**config.mk**
```make
export PLATFORM = ihp-sg13g2
export DESIGN_NAME = tns_decoder_21_pipe
export DESIGN_NICKNAME = d
export VERILOG_FILES = /design/src/rtl/tns_decoder_21_pipe.sv
export SDC_FILE = /design/constraint.sdc
export NUM_CORES = 1
export LEC_CHECK = 0
export BUFFER_PORTS_ARGS = -buffer_cell sg13g2_buf_2
export CAP_MARGIN = 15
export CORE_ASPECT_RATIO = 0.8
export CORE_MARGIN = 20
export CORE_UTILIZATION = 33
export DETAILED_ROUTE_END_ITERATION = 10
export GPL_TIMING_DRIVEN = 0
export HOLD_SLACK_MARGIN = 0.1
export PLACE_DENSITY = 0.5
export RECOVER_POWER = 25
export SLEW_MARGIN = 10
export SYNTH_ARGS = -nofsm -noshare
export SYNTH_HDL_FRONTEND = slang
export SYNTH_SLANG_ARGS = --single-unit
```
**constraint.sdc**
```tcl
create_clock -name clock -period 1.32 [get_ports clock]
set_input_delay 0.198 -clock clock [delete_from_list [all_inputs] [get_ports clock]]
set_output_delay 0.198 -clock clock [all_outputs]
set_load 0.05 [all_outputs]
```
**src/rtl/tns_decoder_21_pipe.sv**
```systemverilog
// TNS 21-bit decoder: weighted bit sum in two registered stages.
// Ports: clock/rst_n, codein+in_valid/in_ready, dataout+err_out+out_valid/out_ready.
`ifndef TNS_HDR_SVH
`define TNS_HDR_SVH
`define BLEN07 14
`define TNS1_A 2
`define TNS1_B 1
`define TNS1_C 1
`define TNS2_A 8
`define TNS2_B 4
`define TNS2_C 4
`define TNS3_A 32
`define TNS3_B 16
`define TNS3_C 16
`define TNS4_A 128
`define TNS4_B 64
`define TNS4_C 64
`define TNS5_A 512
`define TNS5_B 256
`define TNS5_C 256
`define TNS6_A 2048
`define TNS6_B 1024
`define TNS6_C 1024
`define TNS7_A 8192
`define TNS7_B 4096
`define TNS7_C 4096
`endif

module tns_decoder_21_pipe #(
  parameter bit CHECK_EN = 1'b1
) (
  input  logic               clock,
  input  logic               rst_n,
  input  logic [20:0]        codein,
  input  logic               in_valid,
  output logic               in_ready,
  output logic [`BLEN07-1:0] dataout,
  output logic               out_valid,
  input  logic               out_ready,
  output logic               err_out
);

  localparam int W = `BLEN07 + 1;
  typedef logic [W-1:0] sum_t;

  function automatic sum_t grp(
    input logic [2:0] g,
    input int         a,
    input int         b,
    input int         c
  );
    sum_t s;
    s = '0;
    if (g[2]) s = s + sum_t'(a);
    if (g[1]) s = s + sum_t'(b);
    if (g[0]) s = s + sum_t'(c);
    return s;
  endfunction

  logic s1_valid;
  logic s2_valid;
  logic s1_load;
  logic s2_load;
  sum_t p_hi;
  sum_t p_lo;
  sum_t p_hi_d;
  sum_t p_lo_d;
  sum_t sum;

  // Group 1 low bit (bit 0) carries unit weight, added separately.
  always_comb begin
    p_hi_d = grp(codein[20:18], `TNS7_A, `TNS7_B, `TNS7_C)
           + grp(codein[17:15], `TNS6_A, `TNS6_B, `TNS6_C)
           + grp(codein[14:12], `TNS5_A, `TNS5_B, `TNS5_C)
           + grp(codein[11:9],  `TNS4_A, `TNS4_B, `TNS4_C);
    p_lo_d = grp(codein[8:6], `TNS3_A, `TNS3_B, `TNS3_C)
           + grp(codein[5:3], `TNS2_A, `TNS2_B, `TNS2_C)
           + grp({codein[2:1], 1'b0}, `TNS1_A, `TNS1_B, `TNS1_C)
           + sum_t'(codein[0]);
  end

  assign sum       = p_hi + p_lo;
  assign out_valid = s2_valid;
  // Depends only on stage valids and out_ready, never on in_valid.
  assign in_ready  = !s1_valid || !s2_valid || out_ready;
  assign s1_load   = in_valid && in_ready;
  assign s2_load   = s1_valid && (!s2_valid || out_ready);

  always_ff @(posedge clock or negedge rst_n) begin
    if (!rst_n) begin
      s1_valid <= 1'b0;
      p_hi     <= '0;
      p_lo     <= '0;
    end else if (s1_load) begin
      s1_valid <= 1'b1;
      p_hi     <= p_hi_d;
      p_lo     <= p_lo_d;
    end else if (s2_load) begin
      s1_valid <= 1'b0;
    end
  end

  always_ff @(posedge clock or negedge rst_n) begin
    if (!rst_n) begin
      s2_valid <= 1'b0;
      dataout  <= '0;
      err_out  <= 1'b0;
    end else if (s2_load) begin
      s2_valid <= 1'b1;
      dataout  <= sum[W-2:0];
      err_out  <= CHECK_EN && sum[W-1];
    end else if (out_ready) begin
      s2_valid <= 1'b0;
    end
  end

endmodule
```
**ihp-sg13g2_excerpts/config.mk**
```make
# Some lines of ihp-sg13g2/config.mk
# The design's config.mk overrides what is set with ?=.
export DONT_USE_CELLS += \
sg13g2_lgcp_1 \
sg13g2_sighold \
sg13g2_slgcp_1 \
sg13g2_dfrbp_2
export MIN_ROUTING_LAYER    ?= Metal2
export MAX_ROUTING_LAYER    ?= Metal5
```
**ihp-sg13g2_excerpts/tech.lef**
```lef
# Some lines of ihp-sg13g2/lef/sg13g2_tech.lef
LAYER Metal2
  TYPE ROUTING ;
  DIRECTION VERTICAL ;
  PITCH 0.48 ;
  WIDTH 0.20 ;
END Metal2
LAYER Metal3
  TYPE ROUTING ;
  DIRECTION HORIZONTAL ;
  PITCH 0.42 ;
  WIDTH 0.20 ;
END Metal3
LAYER Metal4
  TYPE ROUTING ;
  DIRECTION VERTICAL ;
  PITCH 0.48 ;
  WIDTH 0.20 ;
END Metal4
LAYER Metal5
  TYPE ROUTING ;
  DIRECTION HORIZONTAL ;
  PITCH 0.42 ;
  WIDTH 0.20 ;
END Metal5
# Some lines of ihp-sg13g2/lef/sg13g2_stdcell.lef
SITE CoreSite
  CLASS CORE ;
  SIZE 0.48 BY 3.78 ;
END CoreSite
```
**ihp-sg13g2_excerpts/setRC.tcl**
```tcl
# Some lines of ihp-sg13g2/setRC.tcl
# kohm/um and pF/um, for estimates until the routed wires are extracted.
set_layer_rc -layer Metal2 -resistance 2.53519E-03 -capacitance 1.69121E-04
set_layer_rc -layer Metal3 -resistance 1.54329E-03 -capacitance 1.82832E-04
set_layer_rc -layer Metal4 -resistance 6.31424E-04 -capacitance 1.66454E-04
set_layer_rc -layer Metal5 -resistance 6.84051E-04 -capacitance 8.57431E-05
set_wire_rc -signal -resistance 2.07259E-03 -capacitance 1.73072E-04
set_wire_rc -clock -resistance 2.48603E-03 -capacitance 1.44812E-04
```
**ihp-sg13g2_excerpts/cells.lib**
```liberty
/* Parts of the Liberty data used for synthesis and timing (excerpt, values as in the source). It
   holds, for a selection of cell families, the type with the most total area after synthesis (run
   1). It also covers part of the worst setup path after synthesis (run 1). Some of that path's arcs
   have their delay table, in full. Further tables are examples, with their first few index points
   only. Everything else is left out. */
/* ihp-sg13g2/lib/sg13g2_stdcell_typ_1p20V_25C.lib */
library (sg13g2_stdcell_typ_1p20V_25C) {
  delay_model : table_lookup;
  capacitive_load_unit (1,pf);
  leakage_power_unit : "1pW";
  time_unit : "1ns";
  voltage_unit : "1V";
  nom_temperature : 25;
  nom_voltage : 1.2;
  operating_conditions (sg13g2_stdcell_typ_1p20V_25C) {
    process : 1;
    temperature : 25;
    voltage : 1.2;
  }
  lu_table_template (TIMING_DELAY_7x7ds1) {
    variable_1 : input_net_transition;
    variable_2 : total_output_net_capacitance;
  }
  power_lut_template (passive_POWER_7x1ds1) {
    variable_1 : input_transition_time;
  }
  cell (sg13g2_buf_2) {
    area : 9.072;
    pin (X) {
      direction : "output";
      function : "A";
      max_capacitance : 0.6;
      timing () {
        related_pin : "A";
        timing_sense : positive_unate;
        timing_type : combinational;
        cell_rise (TIMING_DELAY_7x7ds1) {
          index_1 ("0.0186, 0.0966, 0.174, 0.3294, 0.6408, 1.263, 2.5074");
          index_2 ("0.001, 0.0468, 0.078, 0.1296, 0.216, 0.36, 0.6");
          values ( \
            "0.0560683, 0.126202, 0.169967, 0.241918, 0.362315, 0.562233, 0.895548", \
            "0.0935084, 0.164723, 0.20844, 0.280341, 0.400506, 0.601202, 0.934418", \
            "0.117733, 0.190429, 0.234213, 0.306203, 0.42641, 0.626761, 0.960431", \
            "0.152792, 0.229717, 0.272788, 0.344359, 0.46425, 0.664215, 0.997503", \
            "0.200937, 0.287749, 0.330368, 0.401223, 0.520785, 0.719891, 1.05289", \
            "0.26609, 0.368462, 0.411913, 0.48229, 0.601108, 0.800279, 1.13212", \
            "0.354724, 0.48041, 0.528316, 0.600564, 0.719995, 0.917843, 1.24889" \
          );
        }
      }
    }
    pin (A) {
      direction : "input";
      capacitance : 0.00261926;
    }
  }
  cell (sg13g2_dfrbpq_1) {
    area : 48.9888;
    cell_leakage_power : 510.516;
    pin (Q) {
      direction : "output";
      function : "IQ";
      max_capacitance : 0.3;
    }
    pin (CLK) {
      direction : "input";
      capacitance : 0.00276968;
      internal_power () {
        rise_power (passive_POWER_7x1ds1) {
          index_1 ("0.0186, 0.0966");
          values ( \
            "0.0110468, 0.0106605" \
          );
        }
      }
    }
    pin (D) {
      direction : "input";
      capacitance : 0.00141962;
    }
    pin (RESET_B) {
      direction : "input";
      capacitance : 0.00508666;
    }
    ff (IQ,IQN) {
      clear : "RESET_B'";
      clocked_on : "CLK";
      next_state : "D";
    }
  }
  cell (sg13g2_nand2_1) {
    area : 7.2576;
    cell_leakage_power : 81.2456;
    pin (Y) {
      direction : "output";
      function : "!(A*B)";
      max_capacitance : 0.3;
      timing () {
        related_pin : "B";
        timing_sense : negative_unate;
        timing_type : combinational;
        cell_rise (TIMING_DELAY_7x7ds1) {
          index_1 ("0.0186, 0.0966, 0.174, 0.3294, 0.6408, 1.263, 2.5074");
          index_2 ("0.001, 0.0234, 0.039, 0.0648, 0.108, 0.18, 0.3");
          values ( \
            "0.0264791, 0.090237, 0.133536, 0.204924, 0.324401, 0.523744, 0.855106", \
            "0.0522366, 0.133473, 0.178013, 0.249646, 0.36911, 0.568743, 0.899858", \
            "0.0659379, 0.1681, 0.217453, 0.29175, 0.411651, 0.610547, 0.942475", \
            "0.0840519, 0.222351, 0.284003, 0.369849, 0.497313, 0.699015, 1.03054", \
            "0.106256, 0.301444, 0.384298, 0.495999, 0.649235, 0.869541, 1.20945", \
            "0.131124, 0.403961, 0.522651, 0.673976, 0.877915, 1.15026, 1.53505", \
            "0.154918, 0.530652, 0.699457, 0.919187, 1.20134, 1.57142, 2.06205" \
          );
        }
      }
    }
    pin (A) {
      direction : "input";
      capacitance : 0.00288593;
    }
    pin (B) {
      direction : "input";
      capacitance : 0.00297812;
    }
  }
  cell (sg13g2_o21ai_1) {
    area : 9.072;
    cell_leakage_power : 126.64;
    pin (Y) {
      direction : "output";
      function : "!((A1+A2)*B1)";
      max_capacitance : 0.3;
    }
    pin (A1) {
      direction : "input";
      capacitance : 0.00337155;
    }
    pin (A2) {
      direction : "input";
      capacitance : 0.0033406;
    }
    pin (B1) {
      direction : "input";
      capacitance : 0.00320963;
    }
  }
}
```
## Yosys cells after proc, flatten, opt, wreduce, memory -nomap -nowiden

Index checks and enable logic that the tools add are counted.

| operators by class | value |
|---|---|
| add/subtract/negate cells | 20 |
| multiplexer cells | 24 |
| reductions and logical operators | 9 |

Operators by type and width:

| kind | count |
|---|---|
| 15-bit two-way mux | 13 |
| 15-bit adder | 6 |
| 15-bit by 11-bit adder with 15-bit output (second input constant) | 2 |
| 15-bit by 13-bit adder with 15-bit output (second input constant) | 2 |
| 15-bit by 3-bit adder with 15-bit output (second input constant) | 2 |
| 15-bit by 5-bit adder with 15-bit output (second input constant) | 2 |
| 15-bit by 7-bit adder with 15-bit output (second input constant) | 2 |
| 15-bit by 9-bit adder with 15-bit output (second input constant) | 2 |
| 15-bit by 1-bit adder with 15-bit output | 1 |
| 15-bit by 1-bit adder with 15-bit output (second input constant) | 1 |
| 14-bit two-way mux | 1 |
| 12-bit two-way mux | 1 |
| 10-bit two-way mux | 1 |
| 8-bit two-way mux | 1 |
| 6-bit two-way mux | 1 |
| 1-bit two-way mux | 4 |
| 4-bit two-way mux | 1 |
| 2-bit nonzero test | 2 |
| 1-bit logical OR | 3 |
| 1-bit logical AND | 2 |
| 1-bit logical NOT | 2 |
| 2-bit two-way mux | 1 |

| word-level totals | value |
|---|---|
| output and inout bits | 17 |
| bits of input ports | 25 |
| bits in registers | 47 |
| logic and storage cells | 59 |

## Longest topological paths before layout

Gate-level depths: netlist (run 1).

| logic depth | value |
|---|---|
| word-level depth | 8 |
| gate-level depth with buffers | 6 |
| gate-level depth less buffers | 5 |

## Least setup slack after synthesis (run 1)

OpenSTA, ideal clock, no wires.

| path | value |
|---|---|
| path kind | reg2reg |
| start point | register s2_valid (netlist: out_valid) |
| end point | register p_hi[6] |
| path slack | -131 ps |
| path buffers | 2 |
| setup time | 123 ps |
| required time | 1197 ps |
| data arrival time | 1328 ps |
| period minus slack after synthesis | 1451 ps |
| cell stages (with the launch flop) | 6 |
| cell sequence | dfrbpq_1 > nand3b_1 > nand2_1 > buf_2 > buf_2 > o21ai_1 |

| between the ends | value |
|---|---|
| longest elaborated chain between the ends | 4 |

RTL lines:

| element | RTL line | RTL |
|---|---|---|
| start: declaration | 61 | `logic s2_valid;` |
| start signal: assignment | 105 | `s2_valid <= 1'b0;` |
| start signal: assignment | 109 | `s2_valid <= 1'b1;` |
| start signal: assignment | 113 | `s2_valid <= 1'b0;` |
| 1-bit logical NOT | 85 | `assign in_ready = !s1_valid \|\| !s2_valid \|\| out_ready;` |
| 1-bit logical OR (2 in a row) | 85 |  |
| net in_ready | 36 | `output logic in_ready,` |
| 1-bit logical AND | 86 | `assign s1_load = in_valid && in_ready;` |
| end signal: assignment | 96 | `p_hi <= p_hi_d;` |
| end: declaration | 64 | `sum_t p_hi;` |

The timed path passes the listed nets, and every way through them passes these cells.
A chain may end at the register's enable or synchronous reset.

## Worst setup path in the final report (run 1)

| path | value |
|---|---|
| start point | register s1_valid |
| end point | register p_lo[4] |

| between the ends | value |
|---|---|
| longest elaborated chain between the ends | 4 |

RTL lines:

| element | RTL line | RTL |
|---|---|---|
| start: declaration | 60 | `logic s1_valid;` |
| start signal: assignment | 91 | `s1_valid <= 1'b0;` |
| start signal: assignment | 95 | `s1_valid <= 1'b1;` |
| start signal: assignment | 99 | `s1_valid <= 1'b0;` |
| 1-bit logical NOT | 85 |  |
| 1-bit logical OR (2 in a row) | 85 |  |
| 1-bit logical AND | 86 |  |
| end signal: assignment | 97 | `p_lo <= p_lo_d;` |
| end: declaration | 65 | `sum_t p_lo;` |

Every way passes these cells.

## Cells and area after synthesis (run 1), for the excerpt's cell types

Instances and area:

| library cell | count | area of all instances (sq um) |
|---|---|---|
| dfrbpq_1 | 33 | 1616.6 |
| nand2_1 | 39 | 283.0 |
| o21ai_1 | 25 | 226.8 |
| buf_2 | 2 | 18.1 |
| other types (18) | 87 | 1017.9 |
| all cells | 186 | 3162.5 |

## Worst setup path after synthesis (run 1), arc by arc

OpenSTA, ideal clock, no wires.

| start of the path | value |
|---|---|
| path kind | reg2reg |
| launch clock arrival | 0.0000 ns |

Arcs:

| library cell | timing arc | edge in and out | slew at the input (ns) | load capacitance (pF) | cell delay (ns) |
|---|---|---|---|---|---|
| dfrbpq_1 | CLK -> Q | rise -> rise | 0.0000 | 0.0562 | 0.3038 |
| nand3b_1 | B -> Y | rise -> fall | 0.2346 | 0.0582 | 0.4933 |
| nand2_1 | B -> Y | fall -> rise | 0.4978 | 0.0109 | 0.1709 |
| buf_2 | A -> X | rise -> rise | 0.1400 | 0.0309 | 0.1542 |
| buf_2 | A -> X | rise -> rise | 0.0759 | 0.0346 | 0.1357 |
| o21ai_1 | A1 -> Y | rise -> fall | 0.0814 | 0.0014 | 0.0699 |

| end of the path | value |
|---|---|
| data arrival time | 1.3278 ns |
| required time | 1.1966 ns |
| path slack | -0.1312 ns |

==> impl_metrics.env, run 1 <==
export IMPL_status="complete, no violations"
export IMPL_switching_share_pct=25.47
export IMPL_die_area_um2=19060
export IMPL_layout_commonest_cell="buf_2"
export IMPL_tap_cells=0
export IMPL_drcViolationCount=0
export IMPL_crit_buf_inv=4
export IMPL_min_path_cells=2
export IMPL_gp_congestion=0.5182
export IMPL_area_growth_pct=19.85
export IMPL_reg2reg_to="p_lo[4]"
export IMPL_fin_tns_setup_ns=0
export IMPL_core_area_um2=9061
export IMPL_finalCritPeriodShare_pct=90.84
export IMPL_routed_wl_um=5815
export IMPL_clk_pin_slew_worst_paths_ns=0.04
export IMPL_cap_violations=0
export IMPL_path_delay_family="buffers and inverters"
export IMPL_powerDensity_nw_per_um2=735.6
export IMPL_die_h_um=127.6
export IMPL_grt_overflow_total=0
export IMPL_fin_ws_ns=0.1209
export IMPL_startpoint="s1_valid"
export IMPL_start_util_pct=34.90
export IMPL_drv_fanout=0
export IMPL_rr_startpoint="s1_valid"
export IMPL_layout_drive_gt1_share_pct=22.05
export IMPL_worst_path_most_repeated_cell="buf_2"
export IMPL_critPathArrivalTime_ns=1.30
export IMPL_cts_sinks=33
export IMPL_syn_cell_area_um2=3162
export IMPL_yosysWarnings=1
export IMPL_grt_usage_pct=4.461
export IMPL_maxSlewHeadroom_pct=90.53
export IMPL_seq_power_share_pct=60.2
export IMPL_synthTopCellsByArea="dfrbpq_1 (51%), nand2_1 (9.0%), o21ai_1 (7.2%), xnor2_1 (6.4%), xor2_1 (5.5%)"
export IMPL_final_util_pct=41.83
export IMPL_grt_max_degree=9
export IMPL_hold_viol_final=0
export IMPL_vias_per_cell=5.681
export IMPL_path_cells="nand3b_1 > nand2_2 > buf_2 > buf_1 > buf_2 > buf_2 > o21ai_1"
export IMPL_finalPower_mw=2.788
export IMPL_synth_area_leader_cell="dfrbpq_1"
export IMPL_layout_common_cells="buf_2 (44), nand2_1 (38), dfrbpq_1 (32)"
export IMPL_pre_cts_slack_ns=-0.05529
export IMPL_skew_ns=0.005132
export IMPL_avgSynthCellArea_um2=17.00
export IMPL_clockRootBuffer="buf_4"
export IMPL_rows=22
export IMPL_first_iter_violations=41
export IMPL_tightest_slew_ns=0.2374
export IMPL_grt_setup_unrepaired="false"
export IMPL_power_frac_clock_pct=18.7
export IMPL_power_switching_mw=0.7101
export IMPL_ys_ff_latch=33
export IMPL_portBuffers=41
export IMPL_num_io_pins=42
export IMPL_syn_inst=186
export IMPL_p_int_mw=2.078
export IMPL_antenna_found_initial=0
export IMPL_slew_violations=0
export IMPL_grt_pass1_vias=1609
export IMPL_cts_buffers=9
export IMPL_cts_path_max_buffers=2
export IMPL_h_tree_depth=3
export IMPL_comb_power_share_pct=21.1
export IMPL_start_kind="register"
export IMPL_p_leak_nw=345.1
export IMPL_grt_pass1_wl_um=9237
export IMPL_required_ns=1.42
export IMPL_synth_fp_nets=211
export IMPL_vdd_drop_max_v=0.005355
export IMPL_r2r_slack_ns=0.12
export IMPL_timing_worst_setup_path_type="register to register"
export IMPL_end_kind="register"
export IMPL_synth_top_cell_area_share_pct=51.12
export IMPL_n_antenna_cell=0
export IMPL_fmax_mhz=834.0
export IMPL_holdCritPathClass="input pin to register"
export IMPL_nets=274
export IMPL_wire_per_inst_um=22.89
export IMPL_ys_seq_area_share_pct=51.12
export IMPL_postRouteAntennaNets=0
export IMPL_crit_cells=7
export IMPL_hold_slack_ns=0.1407
export IMPL_critPathSlowestCell="dfrbpq_1"
export IMPL_hold_path_startpoint="in_valid"
export IMPL_ys_types=22
export IMPL_insertion_delay_ns=0.23
export IMPL_setup_viol=0
export IMPL_die_width_um=149.5
export IMPL_dr_pass1_iters=4
export IMPL_path_max_fanout=8
export IMPL_layout_min_cycle_time_ns=1.199
export IMPL_crit_path_end="p_lo[4]"
export IMPL_vias=1443
export IMPL_cts_tree="built"
export IMPL_dp_hpwl_um=4634
export IMPL_r2r_cells=7
export IMPL_cpPeakStageDelay_ns=0.19
-- power groups by stage --
stage	sequential [mW]	combinational, mW	clock (mW)
4_1_cts	1.69	0.598	0.530
2_1_floorplan	1.88	0.202	0
5_1_grt	1.70	0.642	0.574
3_3_place_gp	1.70	0.585	0
6_report	1.68	0.587	0.521
3_5_place_dp	1.70	0.598	0
-- metrics by stage --
step / instance area (um^2) / instances
floorplan: 3168 / 186
global placement: 3540 / 227
detailed placement: 3612 / 237
CTS: 3781 / 253
global route: 3790 / 254
finish: 3790 / 254
-- cell usage after synthesis --
library cell / number
nor3_1: 1
and4_1: 3
o21ai_1: 25
a21oi_1: 5
nor2_1: 3
dfrbpq_1: 33
nand2_1: 39
buf_1: 3
and4_2: 1
xnor2_1: 14
a21o_1: 1
nand3b_1: 1
a221oi_1: 2
or2_1: 2
nand3_1: 11
nand4_1: 9
buf_2: 2
xor2_1: 12
and2_1: 5
inv_1: 4
mux2_1: 6
nand2b_1: 4
-- state kept, by name, summed over array words and instances (netlist names) --
name,count
err_out,1
p_hi,9
s1_valid,1
dataout,14
out_valid,1
p_lo,7
-- routing by layer --
metal   track usage (%)  wire length, um  vias up
Metal5                0                0        -
Metal4                0               49        0
Metal3            8.157             3017       11
Metal2            9.854             2748      634
Metal1                -                -      798
-- cell type report --
class,count,area (um^2)
clock inverters,7,38.10
inverters,4,21.77
fillers,575,5271
repair buffers,52,453.6
clock buffers,9,130.6
plain buffers,5,39.92
flip-flops and latches,33,1618
multi-input cells,144,1488
-- cell families (layout without fill, tap and decap cells) --
group / Yosys count / count (layout) / synth area share [%]
AND/OR/NAND/NOR: 79 / 79 / 21.63
AO/OA/AOI/OAI: 33 / 33 / 9.925
flip-flops: 33 / 33 / 51.12
XOR/XNOR: 26 / 26 / 11.93
buffers and inverters: 9 / 77 / 1.951
multiplexers: 6 / 6 / 3.442
-- worst register-to-register path, delay by kind of cell, from the launching register on --
kind	cells	stage delay (ns)
and+or+nand+nor	2	0.28
buffers and inverters	4	0.52
AOI/OAI and AO/OA	1	0.08
DFF	1	0.19
-- how the worst min path moves through the flow --
stage | endpoint | slack, ns
global placement | dataout[12] | 0.27
global route | s1_valid | 0.13
CTS | s1_valid | 0.14
floorplan | p_lo[0] | 0.26
detailed placement | p_lo[3] | 0.28
finish | s1_valid | 0.14
-- timing repair --
item / CTS / global route
hold buffers: 0 / 0
setup buffers: 0 / 1
endpoints found under the setup margin: 0 / 8
gates resized for setup: 0 / 1
(Power assumes the default switching activity.)
==> run 2, diff against run 1 <==
CELL_PAD_IN_SITES_DETAIL_PLACEMENT = 0   (was default)
CELL_PAD_IN_SITES_GLOBAL_PLACEMENT = 2   (was default)
PLACE_DENSITY = 0.73   (was 0.5)
==> run 2 against run 1 <==
Net effect: fmax fell by 1.9%; design area up 0.14%; count of clock-buffer cells in the layout unchanged; critical path type unchanged; highest routed layer unchanged; critical endpoint is now p_lo[2].
==> impl_metrics.env, run 2 (same netlist as run 1, synthesis figures left out) <==
export IMPL_layout_commonest_cell="buf_2"
export IMPL_nets=275
export IMPL_pre_cts_slack_ns=-0.09359
export IMPL_drcViolationCount=0
export IMPL_fin_tns_setup_ns=0
export IMPL_finalInstanceArea_um2=3796
export IMPL_placed_area_um2=3612
export IMPL_reg_largest_list="dataout x14, p_hi x9, p_lo x7"
export IMPL_grt_pass1_wl_um=9115
export IMPL_start_kind="register"
export IMPL_clockRootBuffer="buf_4"
export IMPL_postCtsHoldBufs=0
export IMPL_dp_hpwl_um=4789
export IMPL_powerDensity_nw_per_um2=733.5
export IMPL_h_tree_depth=3
export IMPL_n_antenna_cell=0
export IMPL_die_area_um2=19060
export IMPL_cts_buffers=9
export IMPL_die_width_um=149.5
export IMPL_holdCritPathClass="input pin to register"
export IMPL_postRouteAntennaNets=0
export IMPL_insertion_delay_ns=0.22
export IMPL_wl_metal3_um=3079
export IMPL_layout_min_cycle_time_ns=1.222
export IMPL_layout_common_cells="buf_2 (43), nand2_1 (38), dfrbpq_1 (32)"
export IMPL_tap_cells=0
export IMPL_wl_metal2_um=2860
export IMPL_routed_wl_um=5952
export IMPL_area_growth_pct=20.02
export IMPL_gp_congestion=0.5172
export IMPL_route_metal4_wl_um=12
export IMPL_antenna_found_initial=0
export IMPL_portBuffers=41
export IMPL_tightest_slew_ns=0.2362
export IMPL_final_cells=255
export IMPL_path_max_fanout=8
export IMPL_maxSlewHeadroom_pct=90.58
export IMPL_status="complete, no violations"
export IMPL_largest_register="dataout"
export IMPL_die_h_um=127.6
export IMPL_slew_violations=0
export IMPL_rows=22
export IMPL_setup_viol=0
export IMPL_critPathArrivalTime_ns=1.32
export IMPL_cts_tree="built"
export IMPL_finalCritPeriodShare_pct=92.56
export IMPL_dp_cells=237
export IMPL_grt_usage_pct=4.451
export IMPL_skew_ns=0.002806
export IMPL_fmax_mhz=818.5
export IMPL_fill_cells=594
export IMPL_cts_sinks=33
export IMPL_largest_reg_flops=14
export IMPL_grt_max_degree=9
export IMPL_fin_ws_ns=0.09827
export IMPL_vias=1431
export IMPL_dr_pass1_iters=4
export IMPL_required_ns=1.42
export IMPL_vias_per_cell=5.612
export IMPL_num_io_pins=42
export IMPL_wire_per_inst_um=23.34
export IMPL_hold_viol_final=0
export IMPL_p_leak_nw=342.8
export IMPL_grt_overflow_total=0
export IMPL_end_kind="register"
export IMPL_drv_fanout=0
export IMPL_start_util_pct=34.90
export IMPL_grt_pass1_vias=1508
export IMPL_vdd_drop_max_v=0.005349
export IMPL_first_iter_violations=35
export IMPL_core_area_um2=9061
export IMPL_cap_violations=0
export IMPL_grt_setup_unrepaired="false"
export IMPL_timing_worst_setup_path_type="register to register"
export IMPL_layout_drive_gt1_share_pct=21.57
export IMPL_cts_path_max_buffers=2
export IMPL_clk_pin_slew_worst_paths_ns=0.04
export IMPL_maxUsedRoutingLayer="Metal4"
run 2: metrics by stage:
step / util [%] / hold slack, ns / power, mW
after floorplan: - / 0.2621 / 2.078
after CTS: 41.75 / 0.1479 / 2.808
after detailed placement: 39.87 / 0.2759 / 2.299
final: 41.89 / 0.1500 / 2.784
after global placement: 39.07 / 0.2719 / 2.284
after global routing: 41.89 / 0.1413 / 2.896
run 2: per-layer routing:
layer   track usage, %  vias up
Metal5               0        -
Metal4               0        0
Metal3           7.989        4
Metal2           10.03      623
Metal1               -      804
run 2: final timing paths:
kind                       slack [ns]     endpoint         from  cells after the start
setup / recovery                  0.1      p_lo[2]     s1_valid                      7
hold / removal                   0.15     s1_valid     in_valid                      2
setup reg to reg                  0.1      p_lo[2]     s1_valid                      7
hold reg to reg                  0.28  dataout[12]  dataout[12]                      2
max in group asynchronous        0.65    out_valid        rst_n                      3
min in group asynchronous        0.37     s1_valid        rst_n                      2
run 2: cell type report:
| type | instances | area, um^2 | area share (%) |
|---|---|---|---|
| Timing Repair Buffer | 53 | 459.0 | 12.09 |
| Buffer | 5 | 39.92 | 1.052 |
| Multi-Input combinational cell | 144 | 1488 | 39.20 |
| Clock buffer | 9 | 130.6 | 3.442 |
| Inverter | 4 | 21.77 | 0.5736 |
| Clock inverter | 7 | 38.10 | 1.004 |
| Sequential cell | 33 | 1618 | 42.64 |
run 2: timing repair:
item                       4_1_cts  5_1_grt
pin swaps                        0        1
setup endpoints to repair        1        7
resized for setup                1        0
setup buffers                    0        2
hold endpoints to repair         0        0
gates cloned                     0        0
run 2: report_power, final:
| part | internal [mW] | total, mW | switching [mW] |
|---|---|---|---|
| clock | 0.265 | 0.512 | 0.247 |
| sequential | 1.60 | 1.68 | 0.0781 |
| combinational | 0.210 | 0.590 | 0.380 |
| total | 2.08 | 2.78 | 0.705 |
run 2: critical path, stage by stage, from the launching register on:
cell      delay, ns
dfrbpq_1       0.20
nand3b_1       0.17
nand2_2        0.11
buf_2          0.11
buf_1          0.16
buf_2          0.13
buf_2          0.14
o21ai_1        0.09
==> run 3, diff against run 2 <==
RECOVER_POWER = 100   (was 25)
==> run 3 against run 2 <==
Net effect: via count fell by 0.28%; critical path depth stayed put; power fell by 1.2%; critical endpoint unchanged; largest cell class unchanged; highest routed layer unchanged.
==> impl_metrics.env, run 3 (same netlist as run 1, synthesis figures left out) <==
export IMPL_slew_violations=0
export IMPL_wl_metal2_um=2855
export IMPL_path_cells="nand3b_1 > nand2_2 > buf_2 > buf_1 > buf_2 > buf_2 > o21ai_1"
export IMPL_p_leak_nw=343.4
export IMPL_start_kind="register"
export IMPL_portBuffers=41
export IMPL_comb_power_share_pct=20.5
export IMPL_cpPeakStageDelay_ns=0.19
export IMPL_gp_congestion=0.5172
export IMPL_wire_per_inst_um=23.23
export IMPL_routed_wl_um=5924
export IMPL_num_io_pins=42
export IMPL_drv_fanout=0
export IMPL_first_iter_violations=37
export IMPL_tightest_slew_ns=0.2379
export IMPL_hold_slack_ns=0.1505
export IMPL_critPathArrivalTime_ns=1.32
export IMPL_skew_ns=0.002345
export IMPL_setup_viol=0
export IMPL_finalCritPeriodShare_pct=92.22
export IMPL_vias_per_cell=5.596
export IMPL_pre_cts_slack_ns=-0.09359
export IMPL_r2r_cells=7
export IMPL_switching_share_pct=25.42
export IMPL_maxSlewHeadroom_pct=90.51
export IMPL_seq_power_share_pct=61.1
export IMPL_dr_pass1_iters=4
export IMPL_reg_largest_list="dataout x14, p_hi x9, p_lo x7"
export IMPL_holdCritPathClass="input pin to register"
export IMPL_min_path_cells=2
export IMPL_area_growth_pct=18.99
export IMPL_worst_path_most_repeated_cell="buf_2"
export IMPL_start_util_pct=34.90
export IMPL_nets=275
export IMPL_vdd_drop_max_v=0.005140
export IMPL_path_max_fanout=8
export IMPL_finalPower_mw=2.751
export IMPL_r2r_slack_ns=0.10
export IMPL_register_area_um2=1618
export IMPL_fmax_mhz=821.5
export IMPL_core_area_um2=9061
export IMPL_cts_buffers=9
export IMPL_final_cells=255
export IMPL_die_width_um=149.5
export IMPL_required_ns=1.42
export IMPL_tap_cells=0
export IMPL_clockRootBuffer="buf_4"
export IMPL_rows=22
export IMPL_wl_metal3_um=3058
export IMPL_insertion_delay_ns=0.22
export IMPL_postCtsHoldBufs=0
export IMPL_grt_setup_unrepaired="false"
export IMPL_timing_worst_setup_path_type="register to register"
export IMPL_cap_violations=0
export IMPL_grt_pass1_vias=1508
export IMPL_status="complete, no violations"
export IMPL_layout_min_cycle_time_ns=1.217
export IMPL_die_area_um2=19060
export IMPL_grt_overflow_total=0
export IMPL_reg2reg_to="p_lo[2]"
export IMPL_layout_drive_gt1_share_pct=14.51
export IMPL_cts_sinks=33
export IMPL_end_kind="register"
export IMPL_power_switching_mw=0.6993
export IMPL_final_util_pct=41.53
export IMPL_antenna_found_initial=0
export IMPL_powerDensity_nw_per_um2=731.0
export IMPL_vias=1427
export IMPL_fin_ws_ns=0.1027
export IMPL_multi_input_comb_area_um2=1488
export IMPL_cts_path_max_buffers=2
export IMPL_holdPathEnd="s1_valid"
export IMPL_dp_hpwl_um=4789
export IMPL_layout_common_cells="nand2_1 (38), buf_1 (33), dfrbpq_1 (32)"
export IMPL_largest_reg_flops=14
export IMPL_cts_tree="built"
export IMPL_fill_cells=595
export IMPL_grt_pass1_wl_um=9115
export IMPL_grt_usage_pct=4.451
export IMPL_dp_cells=237
export IMPL_clk_pin_slew_worst_paths_ns=0.04
export IMPL_hold_path_startpoint="in_valid"
export IMPL_hold_viol_final=0
export IMPL_drcViolationCount=0
export IMPL_h_tree_depth=3
export IMPL_die_h_um=127.6
export IMPL_route_metal4_wl_um=10
export IMPL_postRouteAntennaNets=0
export IMPL_n_antenna_cell=0
export IMPL_critPathSlowestCell="dfrbpq_1"
export IMPL_largest_register="dataout"
export IMPL_p_int_mw=2.051
export IMPL_rr_startpoint="s1_valid"
export IMPL_layout_commonest_cell="nand2_1"
export IMPL_power_frac_clock_pct=18.5
export IMPL_grt_max_degree=9
## run 3: how the worst max path moves through the flow
stage	end	slack, ns	cells past startpoint	start
detailed placement	p_lo[2]	-0.09	8	out_ready
global placement	p_lo[4]	0.18	6	out_ready
global route	p_lo[2]	0.006	7	s1_valid
CTS	p_lo[2]	0.06	7	s1_valid
finish	p_lo[2]	0.10	7	s1_valid
floorplan	p_hi[6]	0.02	5	out_valid
## run 3: metal layers
layer	global-route usage (%)	vias to the layer above	part of all wire (%)
Metal1	-	805	-
Metal2	10.03	620	48
Metal3	7.989	2	52
Metal4	0	0	0.17
Metal5	0	-	0
## run 3: critical path, delay by kind of cell (launching register included)
family	cells	cell delay, ns
simple gates	2	0.27
buf+inv	4	0.54
flops	1	0.19
compound gates	1	0.09
## run 3: stage by stage
stage | TNS, ns | instance area [um^2]
finish | 0 | 3763
global route | 0 | 3763
CTS | 0 | 3783
detailed placement | -0.5866 | 3612
global placement | 0 | 3540
floorplan | 0 | 3168
## run 3: cell type report
| cell class | instances | area share [%] |
|---|---|---|
| flip-flops and latches | 33 | 43.01 |
| multi-input cells | 144 | 39.54 |
| repair buffers | 53 | 11.33 |
| clock buffers | 9 | 3.472 |
| plain buffers | 5 | 1.061 |
| clock inverters | 7 | 1.013 |
| inverters | 4 | 0.5786 |
## run 3: power by group through the flow
stage,combinational [mW],sequential [mW],clock [mW]
2_1_floorplan,0.202,1.88,0
3_3_place_gp,0.589,1.69,0
3_5_place_dp,0.599,1.70,0
4_1_cts,0.601,1.69,0.521
5_1_grt,0.612,1.70,0.558
6_report,0.563,1.68,0.509
## run 3: timing repair
action,4_1_cts,5_1_grt
pin swaps,0,1
setup endpoints to repair,1,7
setup buffers,0,2
gates resized for setup,1,0
